**config.mk**
```make
export PLATFORM = ihp-sg13g2
export DESIGN_NAME = ltc2333_readout
export DESIGN_NICKNAME = d
export VERILOG_FILES = /design/src/rtl/ltc2333_pkg.sv /design/src/rtl/ltc2333_lane_capture.sv /design/src/rtl/ltc2333_readout.sv
export SDC_FILE = /design/constraint.sdc
export NUM_CORES = 2
export LEC_CHECK = 0
export BUFFER_PORTS_ARGS = -buffer_cell sg13g2_buf_2
export CORE_MARGIN = 24
export CORE_UTILIZATION = 66
export DETAILED_ROUTE_END_ITERATION = 8
export GPL_TIMING_DRIVEN = 0
export PLACE_DENSITY = 0.94
export SYNTH_ARGS = -nofsm -noshare
export SYNTH_HDL_FRONTEND = slang
export SYNTH_SLANG_ARGS = --single-unit
```
**constraint.sdc**
```tcl
create_clock -name clk -period 23.5 [get_ports clk]
set_input_delay 0 -clock clk [delete_from_list [all_inputs] [get_ports clk]]
set_output_delay 0 -clock clk [all_outputs]
set_load 0.02 [all_outputs]
```
**src/rtl/ltc2333_pkg.sv**
```systemverilog
// Shared types and constants for the LTC2333 conversion/readout engine.
package ltc2333_pkg;

  typedef enum logic [2:0] {
    IDLE,
    CNV_HI,
    WAIT_BUSY,
    SHIFT,
    DRAIN,
    GAP
  } state_t;

  localparam int WORD_W    = 24;
  localparam int RES_MSB   = 23;
  localparam int RES_LSB   = 6;
  localparam int CH_MSB    = 5;
  localparam int CH_LSB    = 3;
  localparam int SS_MSB    = 2;
  localparam int SS_LSB    = 0;
  localparam int MAX_WORDS = 8;

  // A request of zero words still reads one; anything past the frame buffer depth clamps.
  function automatic logic [3:0] clamp_words(input logic [3:0] n);
    logic [3:0] r;
    r = n;
    if (n == 4'd0) r = 4'd1;
    else if (n > 4'(MAX_WORDS)) r = 4'(MAX_WORDS);
    return r;
  endfunction

endpackage

```
**src/rtl/ltc2333_lane_capture.sv**
```systemverilog
// One ADC lane: synchronises the echo clock and data, shifts bits MSB first
// and publishes each completed 24-bit word with a running word count.
module ltc2333_lane_capture
  import ltc2333_pkg::*;
(
  input  logic              clk,
  input  logic              rst,
  input  logic              clear,
  input  logic              flush,
  input  logic [3:0]        n_words,
  input  logic [3:0]        push_idx,
  input  logic              scko,
  input  logic              sdo,
  output logic [WORD_W-1:0] word,
  output logic [3:0]        word_cnt
);

  logic [2:0]        scko_sync;
  logic [1:0]        sdo_sync;
  logic [WORD_W-1:0] shreg;
  logic [4:0]        bit_cnt;
  logic              scko_rise;
  logic [WORD_W-1:0] shifted;

  assign scko_rise = scko_sync[1] & ~scko_sync[2];
  assign shifted   = {shreg[WORD_W-2:0], sdo_sync[1]};

  always_ff @(posedge clk or posedge rst) begin
    if (rst) begin
      scko_sync <= '0;
      sdo_sync  <= '0;
    end else begin
      scko_sync <= {scko_sync[1:0], scko};
      sdo_sync  <= {sdo_sync[0], sdo};
    end
  end

  // A flush closes the word the output stage is waiting on, padding missing bits with zeros.
  always_ff @(posedge clk or posedge rst) begin
    if (rst) begin
      shreg    <= '0;
      bit_cnt  <= '0;
      word_cnt <= '0;
      word     <= '0;
    end else if (clear) begin
      shreg    <= '0;
      bit_cnt  <= '0;
      word_cnt <= '0;
      word     <= '0;
    end else if (flush && (word_cnt == push_idx)) begin
      word     <= shreg << (5'(WORD_W) - bit_cnt);
      word_cnt <= word_cnt + 4'd1;
      bit_cnt  <= '0;
      shreg    <= '0;
    end else if (scko_rise && (word_cnt < n_words)) begin
      if (bit_cnt == 5'(WORD_W - 1)) begin
        word     <= shifted;
        word_cnt <= word_cnt + 4'd1;
        bit_cnt  <= '0;
        shreg    <= '0;
      end else begin
        shreg   <= shifted;
        bit_cnt <= bit_cnt + 5'd1;
      end
    end
  end

endmodule

```
**src/rtl/ltc2333_readout.sv**
```systemverilog
// Conversion and serial readout engine for a bank of LTC2333 ADCs sharing
// CNV/SCKI/SDI, streaming one N_ADC-wide word per readout slot.
module ltc2333_readout
  import ltc2333_pkg::*;
#(
  parameter int N_ADC    = 8,
  parameter int CLK_DIV  = 4,
  parameter int CNV_CYC  = 4,
  parameter int BUSY_TO  = 2000,
  parameter int DRAIN_TO = 64
) (
  input  logic                    clk,
  input  logic                    rst,
  input  logic                    enable,
  input  logic [31:0]             period,
  input  logic [3:0]              n_words,
  input  logic [WORD_W-1:0]       cfg_word,
  output logic                    cnv,
  output logic                    scki,
  output logic                    sdi,
  input  logic [N_ADC-1:0]        busy,
  input  logic [N_ADC-1:0]        scko,
  input  logic [N_ADC-1:0]        sdo,
  output logic                    m_valid,
  input  logic                    m_ready,
  output logic [WORD_W*N_ADC-1:0] m_data,
  output logic                    m_last,
  output logic                    busy_timeout,
  output logic [15:0]             overrun_cnt
);

  state_t state, state_nxt;

  logic [15:0]             tmr;
  logic [31:0]             per_cnt;
  logic                    trigger;
  logic [N_ADC-1:0]        busy_s1, busy_s2;
  logic                    busy_clear;
  logic [WORD_W-1:0]       cfg_q, sdi_sr;
  logic [3:0]              n_eff, push_idx;
  logic [15:0]             div_cnt;
  logic [9:0]              half_cnt, half_total;
  logic                    shift_last;
  logic                    frame_start, shift_start, timeout_hit, flush;
  logic [WORD_W-1:0]       lane_word [N_ADC];
  logic [3:0]              lane_cnt  [N_ADC];
  logic [WORD_W*N_ADC-1:0] lane_bus;
  logic                    all_ready, push;

  assign trigger    = enable && (({1'b0, per_cnt} + 33'd1) >= {1'b0, period});
  assign busy_clear = ~|busy_s2;
  assign half_total = 10'(n_eff) * 10'd48;
  assign shift_last = (state == SHIFT) && (div_cnt == 16'(CLK_DIV - 1))
                      && (half_cnt == half_total - 10'd1);
  assign sdi        = sdi_sr[WORD_W-1];
  assign push       = all_ready && (push_idx < n_eff);

  always_ff @(posedge clk or posedge rst) begin
    if (rst) state <= IDLE;
    else     state <= state_nxt;
  end

  always_comb begin
    state_nxt = state;
    case (state)
      IDLE:      if (trigger) state_nxt = CNV_HI;
      CNV_HI:    if (tmr == 16'(CNV_CYC - 1)) state_nxt = WAIT_BUSY;
      WAIT_BUSY: begin
        if (busy_clear) state_nxt = SHIFT;
        else if (tmr == 16'(BUSY_TO - 1)) state_nxt = GAP;
      end
      SHIFT:     if (shift_last) state_nxt = DRAIN;
      DRAIN:     if (push_idx == n_eff) state_nxt = GAP;
      GAP:       state_nxt = IDLE;
      default:   state_nxt = IDLE;
    endcase
  end

  always_comb begin
    cnv         = (state == CNV_HI);
    frame_start = (state == IDLE) && trigger;
    shift_start = (state == WAIT_BUSY) && busy_clear;
    timeout_hit = (state == WAIT_BUSY) && !busy_clear && (tmr == 16'(BUSY_TO - 1));
    flush       = (state == DRAIN) && (tmr >= 16'(DRAIN_TO - 1));
  end

  // The period counter spans the whole frame so CNV edges stay exactly period apart.
  always_ff @(posedge clk or posedge rst) begin
    if (rst) begin
      tmr     <= '0;
      per_cnt <= '0;
      busy_s1 <= '0;
      busy_s2 <= '0;
    end else begin
      tmr     <= (state_nxt != state) ? 16'd0 : tmr + 16'd1;
      busy_s1 <= busy;
      busy_s2 <= busy_s1;
      if (frame_start)                   per_cnt <= '0;
      else if (state == IDLE && !enable) per_cnt <= '0;
      else if (per_cnt != '1)            per_cnt <= per_cnt + 32'd1;
    end
  end

  always_ff @(posedge clk or posedge rst) begin
    if (rst) begin
      cfg_q        <= '0;
      n_eff        <= 4'd1;
      busy_timeout <= 1'b0;
    end else if (frame_start) begin
      cfg_q        <= cfg_word;
      n_eff        <= clamp_words(n_words);
      busy_timeout <= 1'b0;
    end else if (timeout_hit) begin
      busy_timeout <= 1'b1;
    end
  end

  // SCKI idles low; SDI advances on each falling edge and zero-fills after the config word.
  always_ff @(posedge clk or posedge rst) begin
    if (rst) begin
      scki     <= 1'b0;
      div_cnt  <= '0;
      half_cnt <= '0;
      sdi_sr   <= '0;
    end else if (shift_start) begin
      scki     <= 1'b0;
      div_cnt  <= '0;
      half_cnt <= '0;
      sdi_sr   <= cfg_q;
    end else if (state == SHIFT) begin
      if (div_cnt == 16'(CLK_DIV - 1)) begin
        div_cnt  <= '0;
        half_cnt <= half_cnt + 10'd1;
        scki     <= ~scki;
        if (scki) sdi_sr <= sdi_sr << 1;
      end else begin
        div_cnt <= div_cnt + 16'd1;
      end
    end else begin
      scki <= 1'b0;
    end
  end

  for (genvar g = 0; g < N_ADC; g++) begin : g_lane
    ltc2333_lane_capture u_lane (
      .clk      (clk),
      .rst      (rst),
      .clear    (frame_start),
      .flush    (flush),
      .n_words  (n_eff),
      .push_idx (push_idx),
      .scko     (scko[g]),
      .sdo      (sdo[g]),
      .word     (lane_word[g]),
      .word_cnt (lane_cnt[g])
    );
  end

  always_comb begin
    all_ready = 1'b1;
    lane_bus  = '0;
    for (int i = 0; i < N_ADC; i++) begin
      if (lane_cnt[i] <= push_idx) all_ready = 1'b0;
      lane_bus[WORD_W*i +: WORD_W] = lane_word[i];
    end
  end

  // A word arriving while the previous one is still held is dropped and counted.
  always_ff @(posedge clk or posedge rst) begin
    if (rst) begin
      push_idx    <= '0;
      m_valid     <= 1'b0;
      m_data      <= '0;
      m_last      <= 1'b0;
      overrun_cnt <= '0;
    end else if (frame_start) begin
      push_idx <= '0;
      if (m_valid && m_ready) m_valid <= 1'b0;
    end else if (push) begin
      push_idx <= push_idx + 4'd1;
      if (!m_valid || m_ready) begin
        m_valid <= 1'b1;
        m_data  <= lane_bus;
        m_last  <= (push_idx == n_eff - 4'd1);
      end else if (overrun_cnt != 16'hFFFF) begin
        overrun_cnt <= overrun_cnt + 16'd1;
      end
    end else if (m_valid && m_ready) begin
      m_valid <= 1'b0;
    end
  end

endmodule

```
# Yosys cells after proc, flatten, opt, wreduce, memory -nomap -nowiden
# Index checks and enable logic that the tools add are counted.
word_totals:
  input_bits: 88
  out_inout_bits: 214
  reg_bits: 857
  elab_cells: 415
op_classes:
  n_eq_ne: 31
  n_reduce_logical: 68
  muxes: 170
  shifts: 8
  bitwise_logic: 19
  add_sub_neg: 33
  mul: 1
  magnitude_cmp: 20
op_table:
  columns: ["operator", "n"]
  rows:
  - ["$mux 24", 68]
  - ["$shl 24x5->24", 8]
  - ["$mux 5", 32]
  - ["$mux 4", 36]
  - ["$mux 32", 3]
  - ["$mux 16", 4]
  - ["$reduce_bool 3->1", 17]
  - ["$add 16x1->16 const B", 3]
  - ["$add 5x1->5 const B", 8]
  - ["$eq 4x4->1", 10]
  - ["$eq 5x5->1 const B", 8]
  - ["$sub 5x5->5 const A", 8]
  - ["$add 4x1->4 const B", 9]
  - ["$lt 4x4->1", 9]
  - ["$add 32x1->33 const B", 1]
  - ["$ge 33x32->1", 1]
  - ["$add 32x1->32 const B", 1]
  - ["$eq 16x2->1 const B", 2]
  - ["$le 4x4->1", 8]
  - ["$ne 32x32->1 const B", 1]
  - ["$mux 10", 3]
  - ["$logic_and 1x1->1", 27]
  - ["$mux 3", 6]
  - ["$reduce_and 2->1", 9]
  - ["other kinds (27)", 68]

# Depth between registers and ports, before layout
depth:
  ltp_word: 12
  depth_mapped: 21
  mapped_depth_nobuf: 11

# Modules after synthesis
# From an unflattened synthesis, not the netlist that was laid out.
unflattened:
  cells_unflattened: 5220
  area_unflattened_um2: 91297.4
by_module_without_submodules:
  columns: ["mod", "seq_area_each_um2", "area_each_um2", "n_inst", "cells_per_inst"]
  rows:
  - ["ltc2333_lane_capture", 3037.3, 7492.5, 8, 460]
  - ["ltc2333_readout", 17685.0, 31357.8, 1, 1540]

# Worst setup path before layout
# No wires, ideal clock.
synth_path:
  kind: "reg-to-reg"
  from: "reg per_cnt[2]"
  to: "reg m_data[111]"
  setup_slack_ns: 21.021
  synth_period_minus_slack_ns: 2.479
  required_time_ns: 23.378
  t_arrival_ns: 2.356
  stages_incl_launch_ff: 22
  path_buffers: 10
  setup_ns: 0.122
  path_cell_list: "dfrbpq_1 -> buf_8 -> nand4_1 -> buf_4 -> nor3_2 -> buf_8 -> and3_2 -> buf_8 -> and4_1 -> and3_2 -> buf_8 -> o21ai_1 -> a221oi_1 -> a21o_2 -> nand4_1 -> buf_4 -> nand3_1 -> buf_4 -> buf_16 -> buf_16 -> buf_16 -> mux2_1"
synth_between:
  elab_chain_cells: 6
synth_rtl:
  columns: ["element", "line_no", "source"]
  rows:
  - ["start, declared", "ltc2333_readout.sv:35", "logic [31:0] per_cnt;"]
  - ["start signal, assigned", "ltc2333_readout.sv:100", "else if (per_cnt != '1) per_cnt <= per_cnt + 32'd1;"]
  - ["$add 32x1->33", "ltc2333_readout.sv:50", "assign trigger = enable && (({1'b0, per_cnt} + 33'd1) >= {1'b0, period});"]
  - ["$ge 33x32->1", "ltc2333_readout.sv:50", null]
  - ["$logic_and 1x1->1", "ltc2333_readout.sv:50", null]
  - ["$logic_and 1x1->1", "ltc2333_readout.sv:81", "frame_start = (state == IDLE) && trigger;"]
  - ["$not 1->1 (no source line)", null, null]
  - ["$reduce_and 3->1 (no source line)", null, null]
  - ["end signal, assigned", "ltc2333_readout.sv:183", "m_data <= lane_bus;"]
  - ["end, declared", "ltc2333_readout.sv:26", "output logic [WORD_W*N_ADC-1:0] m_data,"]
# No other way between the ends.
# A chain may end at the register's enable or synchronous reset.

# Final worst setup path
layout_path:
  from: "reg per_cnt[10]"
  to: "reg g_lane[1].u_lane.word_cnt[0]"
layout_between:
  elab_chain_cells: 6
  elab_cells_between_ends: 8
  classes_between: "add/sub (1); order compare (1); mux (1); reduce/logical (5)"
layout_rtl:
  columns: ["element", "line_no", "source"]
  rows:
  - ["$add 32x1->33 *", "ltc2333_readout.sv:50", null]
  - ["$ge 33x32->1 *", "ltc2333_readout.sv:50", null]
  - ["$logic_and 1x1->1 *", "ltc2333_readout.sv:50", null]
  - ["$logic_and 1x1->1 *", "ltc2333_readout.sv:81", null]
  - ["$reduce_bool 3->1 (no source line)", null, null]
  - ["$reduce_and 2->1 (no source line)", null, null]
  - ["end signal, assigned", "ltc2333_lane_capture.sv:52", "word_cnt <= word_cnt + 4'd1;"]
  - ["end signal, assigned", "ltc2333_lane_capture.sv:58", "word_cnt <= word_cnt + 4'd1;"]
  - ["end, declared", "ltc2333_lane_capture.sv:15", "output logic [3:0] word_cnt"]
# Mark *: on every way between the ends. The rest lies on a longest branch, timed or not.

==> flow_summary.yaml <==
sta:
  max-slew-margin-rel: 0.758
  worst-slew-pin-transition_ns: 0.608
  setup_repair_after_global_routing_missed_its_margin: "no"
  drv_fanout: 1
  report.final.setup_viol: 0
  final_period_minus_worst_setup_slack_ns: 4.13
  max_freq_ghz: 0.242
  post-route-period-util: 0.176
  report.final.slew_viol_count: 0
  fin_skew_ns: 0.0146
  fin_setup_tns_ns: 0
  hold_viol: 0
cts:
  ctsHtreeMaxLevel: 4
  post_cts.repair.setup_buffers: 0
  tritoncts_buffers: 125
  insertion_delay_ns: 0.37
  clock_sink_count: 857
  cts_tree: "built"
  clock_tree.buffer_depth: 3
  clk_root_buf: "buf_16"
  clkTransAtPathRegs_ns: 0.03
global_route:
  grt_pass1_wl_um: 351000
  globalRouteTotalUtil: 0.167
  grt_max_degree: 17
  first_global_vias: 45300
  initial_antenna_violation_count: 1
  global_route_total_overflow: 0
floorplan:
  placeableCoreArea_um2: 138000
  die_x_um: 422
  floorplan.die_area_um2: 178000
  floorplan.initialDensity: 0.667
  std_cell_rows: 98
  number_of_tap_cells_inserted: 0
  die_height_um: 422
  ioPinCount: 302
setup_path:
  critPathArrivalTime_ns: 4.37
  critPathLaunchType: "flip-flop"
  critical_path.reg2reg.startpoint: "per_cnt[10]"
  r2r_end: "g_lane[1].u_lane.word_cnt[0]"
  worst-path-max-fanout: 8
  slowest_delay_ns: 0.38
  cp_common_cell: "buf_1"
  cp_data_required_time_ns: 23.74
  worst_path_max_delay_cell: "buf_1"
  path_class: "flip-flop to flip-flop"
  crit_family: "buffers and inverters"
  timing.reg2reg.setup_slack_ns: 19.37
  worst_path_buffer_plus_inverter_count: 13
  timing.critical_path.cells: "buf_4, buf_1, nand4_1, buf_4, nor2_2, buf_8, buf_1, nand3_1, buf_1, xnor2_1, a221oi_1, o21ai_1, nand2_1, o21ai_1, nand4_1, buf_4, buf_8, buf_1, buf_4, buf_1, buf_4, buf_1, and3_1"
  timing.reg2reg.worst_path_depth: 23
  setup.worst_path.end_class: "flip-flop"
  worstSetupStartpoint: "per_cnt[10]"
routing:
  dr_total_vias: 48100
  drc: 0
  route.detailed.vias_per_inst: 7.53
  antenna_violating_nets_post_route: 0
  post_drt_wl_per_cell_um: 36.9
  wl_metal3_um: 91800
  detailedRoute.firstPassIterationCount: 6
  metal2_routed_wirelength_after_detailed_routing_um: 109000
  metal4WireLength_um: 34900
  drt_iter0_drc: 5273
  routed_wl_um: 236000
final_layout:
  drive_gt1_frac: 0.0954
  area.growth.synth_to_final_pct: 14.3
  num-nets-final: 6476
  antenna-diode-count: 0
  layout.cells.non_filler: 6392
  final_cell_mix: "1106 x buf_1, 857 x dfrbpq_1, 477 x a21oi_1"
  final_area_um2: 105000
  layout.area.seq_um2: 42000
  mostFrequentLayoutCell: "buf_1"
  fillCellCount: 4959
  multiInputGateArea_um2: 42100
placement:
  number_of_cells_in_the_design_after_placement: 6205
  detailed_place.area_um2: 98600
  port-buffer-count: 289
  dp.final_hpwl_um: 173000
  gp_routability_congestion: 0.558
logic_synthesis:
  synthXorXnorAreaFrac: 0.0304
  fraction_of_the_mapped_netlist_area_in_compound_gates: 0.105
  synthCells: 5405
  yosys_warnings: 1
  synth_area_um2: 92300
  synth_seq_area_share: 0.455
  synth_simple_gate_area_frac: 0.157
  synth_comb_area_leader: "multiplexers"
  yosys.area.top_type: "dfrbpq_1"
  synth_flop_type: "dfrbpq_1"
  synth_cell_type_count: 37
  synthDominantCellAreaShare: 0.455
  synthesis.area_per_instance_um2: 17.1
  post_synth_mux_area_share: 0.163
  synth_seq_cells: 857
  synth_area_leaders: "dfrbpq_1 46%, mux2_1 9.4%, mux4_1 6.9%, a21oi_1 4.7%, buf_1 4.7%"
  mappedNetlistNets: 5493
power_and_ir_drop:
  power.density_cell_area_nw_per_um2: 45.3
  static-leakage-power_nw: 2970
  max-vdd-ir-drop_mv: 1.28
worst_hold_path:
  timing.hold.worst.class: "input pin to flip-flop"
  min_path_cells: 2
  hold_path_end: "g_lane[1].u_lane.sdo_sync[0]"
  min_from: "sdo[1]"
status:
  outcome: "finished with violations"
  violations: "max-fanout violations"
job:
  max_cap_viol_count: 0
repair_timing:
item | 4_1_cts | 5_1_grt
endpoints found under the hold margin | 57 | 0
hold buffers | 56 | 0
gates resized for setup | 0 | 0
stage by stage:
step	util	power [W]	setup slack [ns]	hold slack [ns]
4_1_cts	0.762	0.00473	19.39	0.0209
6_report	0.762	0.00477	19.37	0.0956
3_3_place_gp	0.686	0.00351	3.93	0.0908
2_1_floorplan	-	0.00328	8.94	0.0322
3_5_place_dp	0.713	0.00348	19.48	0.0914
5_1_grt	0.762	0.00489	19.06	0.00377
power by group:
part	switching, W	internal [W]
Clock	0.000438	0.000802
Combinational	0.000624	0.000658
Sequential	0.0000619	0.00218
worst max-delay path by stage:
stage | end | slack, ns | cells past startpoint
6_report | g_lane[1].u_lane.word_cnt[0] | 19.37 | 23
5_1_grt | g_lane[7].u_lane.word_cnt[0] | 19.06 | 23
4_1_cts | g_lane[6].u_lane.word_cnt[0] | 19.39 | 21
3_5_place_dp | g_lane[2].u_lane.word_cnt[0] | 19.48 | 21
3_3_place_gp | m_data[81] | 3.93 | 2
2_1_floorplan | busy_s1[0] | 8.94 | 1
Yosys cell counts, types with 51 or more instances:
cell	n
a21oi_1	477
a221oi_1	61
a22oi_1	177
buf_1	595
buf_2	90
buf_4	51
dfrbpq_1	857
inv_1	226
mux2_1	476
mux4_1	168
nand2_1	463
nand2b_1	104
nand3_1	291
nand4_1	63
nor2_1	424
nor2b_1	97
nor3_1	88
o21ai_1	262
xnor2_1	109
xor2_1	84
metal layers:
metal	vias up	global-route usage	share of wire
Metal2	22300	0.418	0.46
Metal5	-	0	0.0033
Metal4	136	0.0439	0.15
Metal1	21400	-	-
Metal3	4227	0.229	0.39
area by class of cell:
class | instances | area share
Sequential cell | 857 | 0.398
Multi-Input combinational cell | 3549 | 0.399
Clock inverter | 1 | 0.0000516
Clock buffer | 130 | 0.0559
Inverter | 226 | 0.0117
Buffer | 773 | 0.0659
Timing Repair Buffer | 856 | 0.0687
cell families after synthesis:
logic type | Yosys count
compound gates | 994
xor+xnor | 193
buf+inv | 999
flops | 857
mux | 644
simple gates | 1718
sequential cells by signal, summed over array words and instances (netlist names), 10 cells and up:
name / cells
sdi_sr: 24
g_lane.u_lane.sdo_sync: 16
half_cnt: 10
m_data: 192
g_lane.u_lane.bit_cnt: 40
g_lane.u_lane.shreg: 192
div_cnt: 16
tmr: 16
g_lane.u_lane.scko_sync: 24
g_lane.u_lane.word_cnt: 32
overrun_cnt: 16
cfg_q: 24
per_cnt: 32
g_lane.u_lane.word: 192
Power figures use the tool's default switching activity.
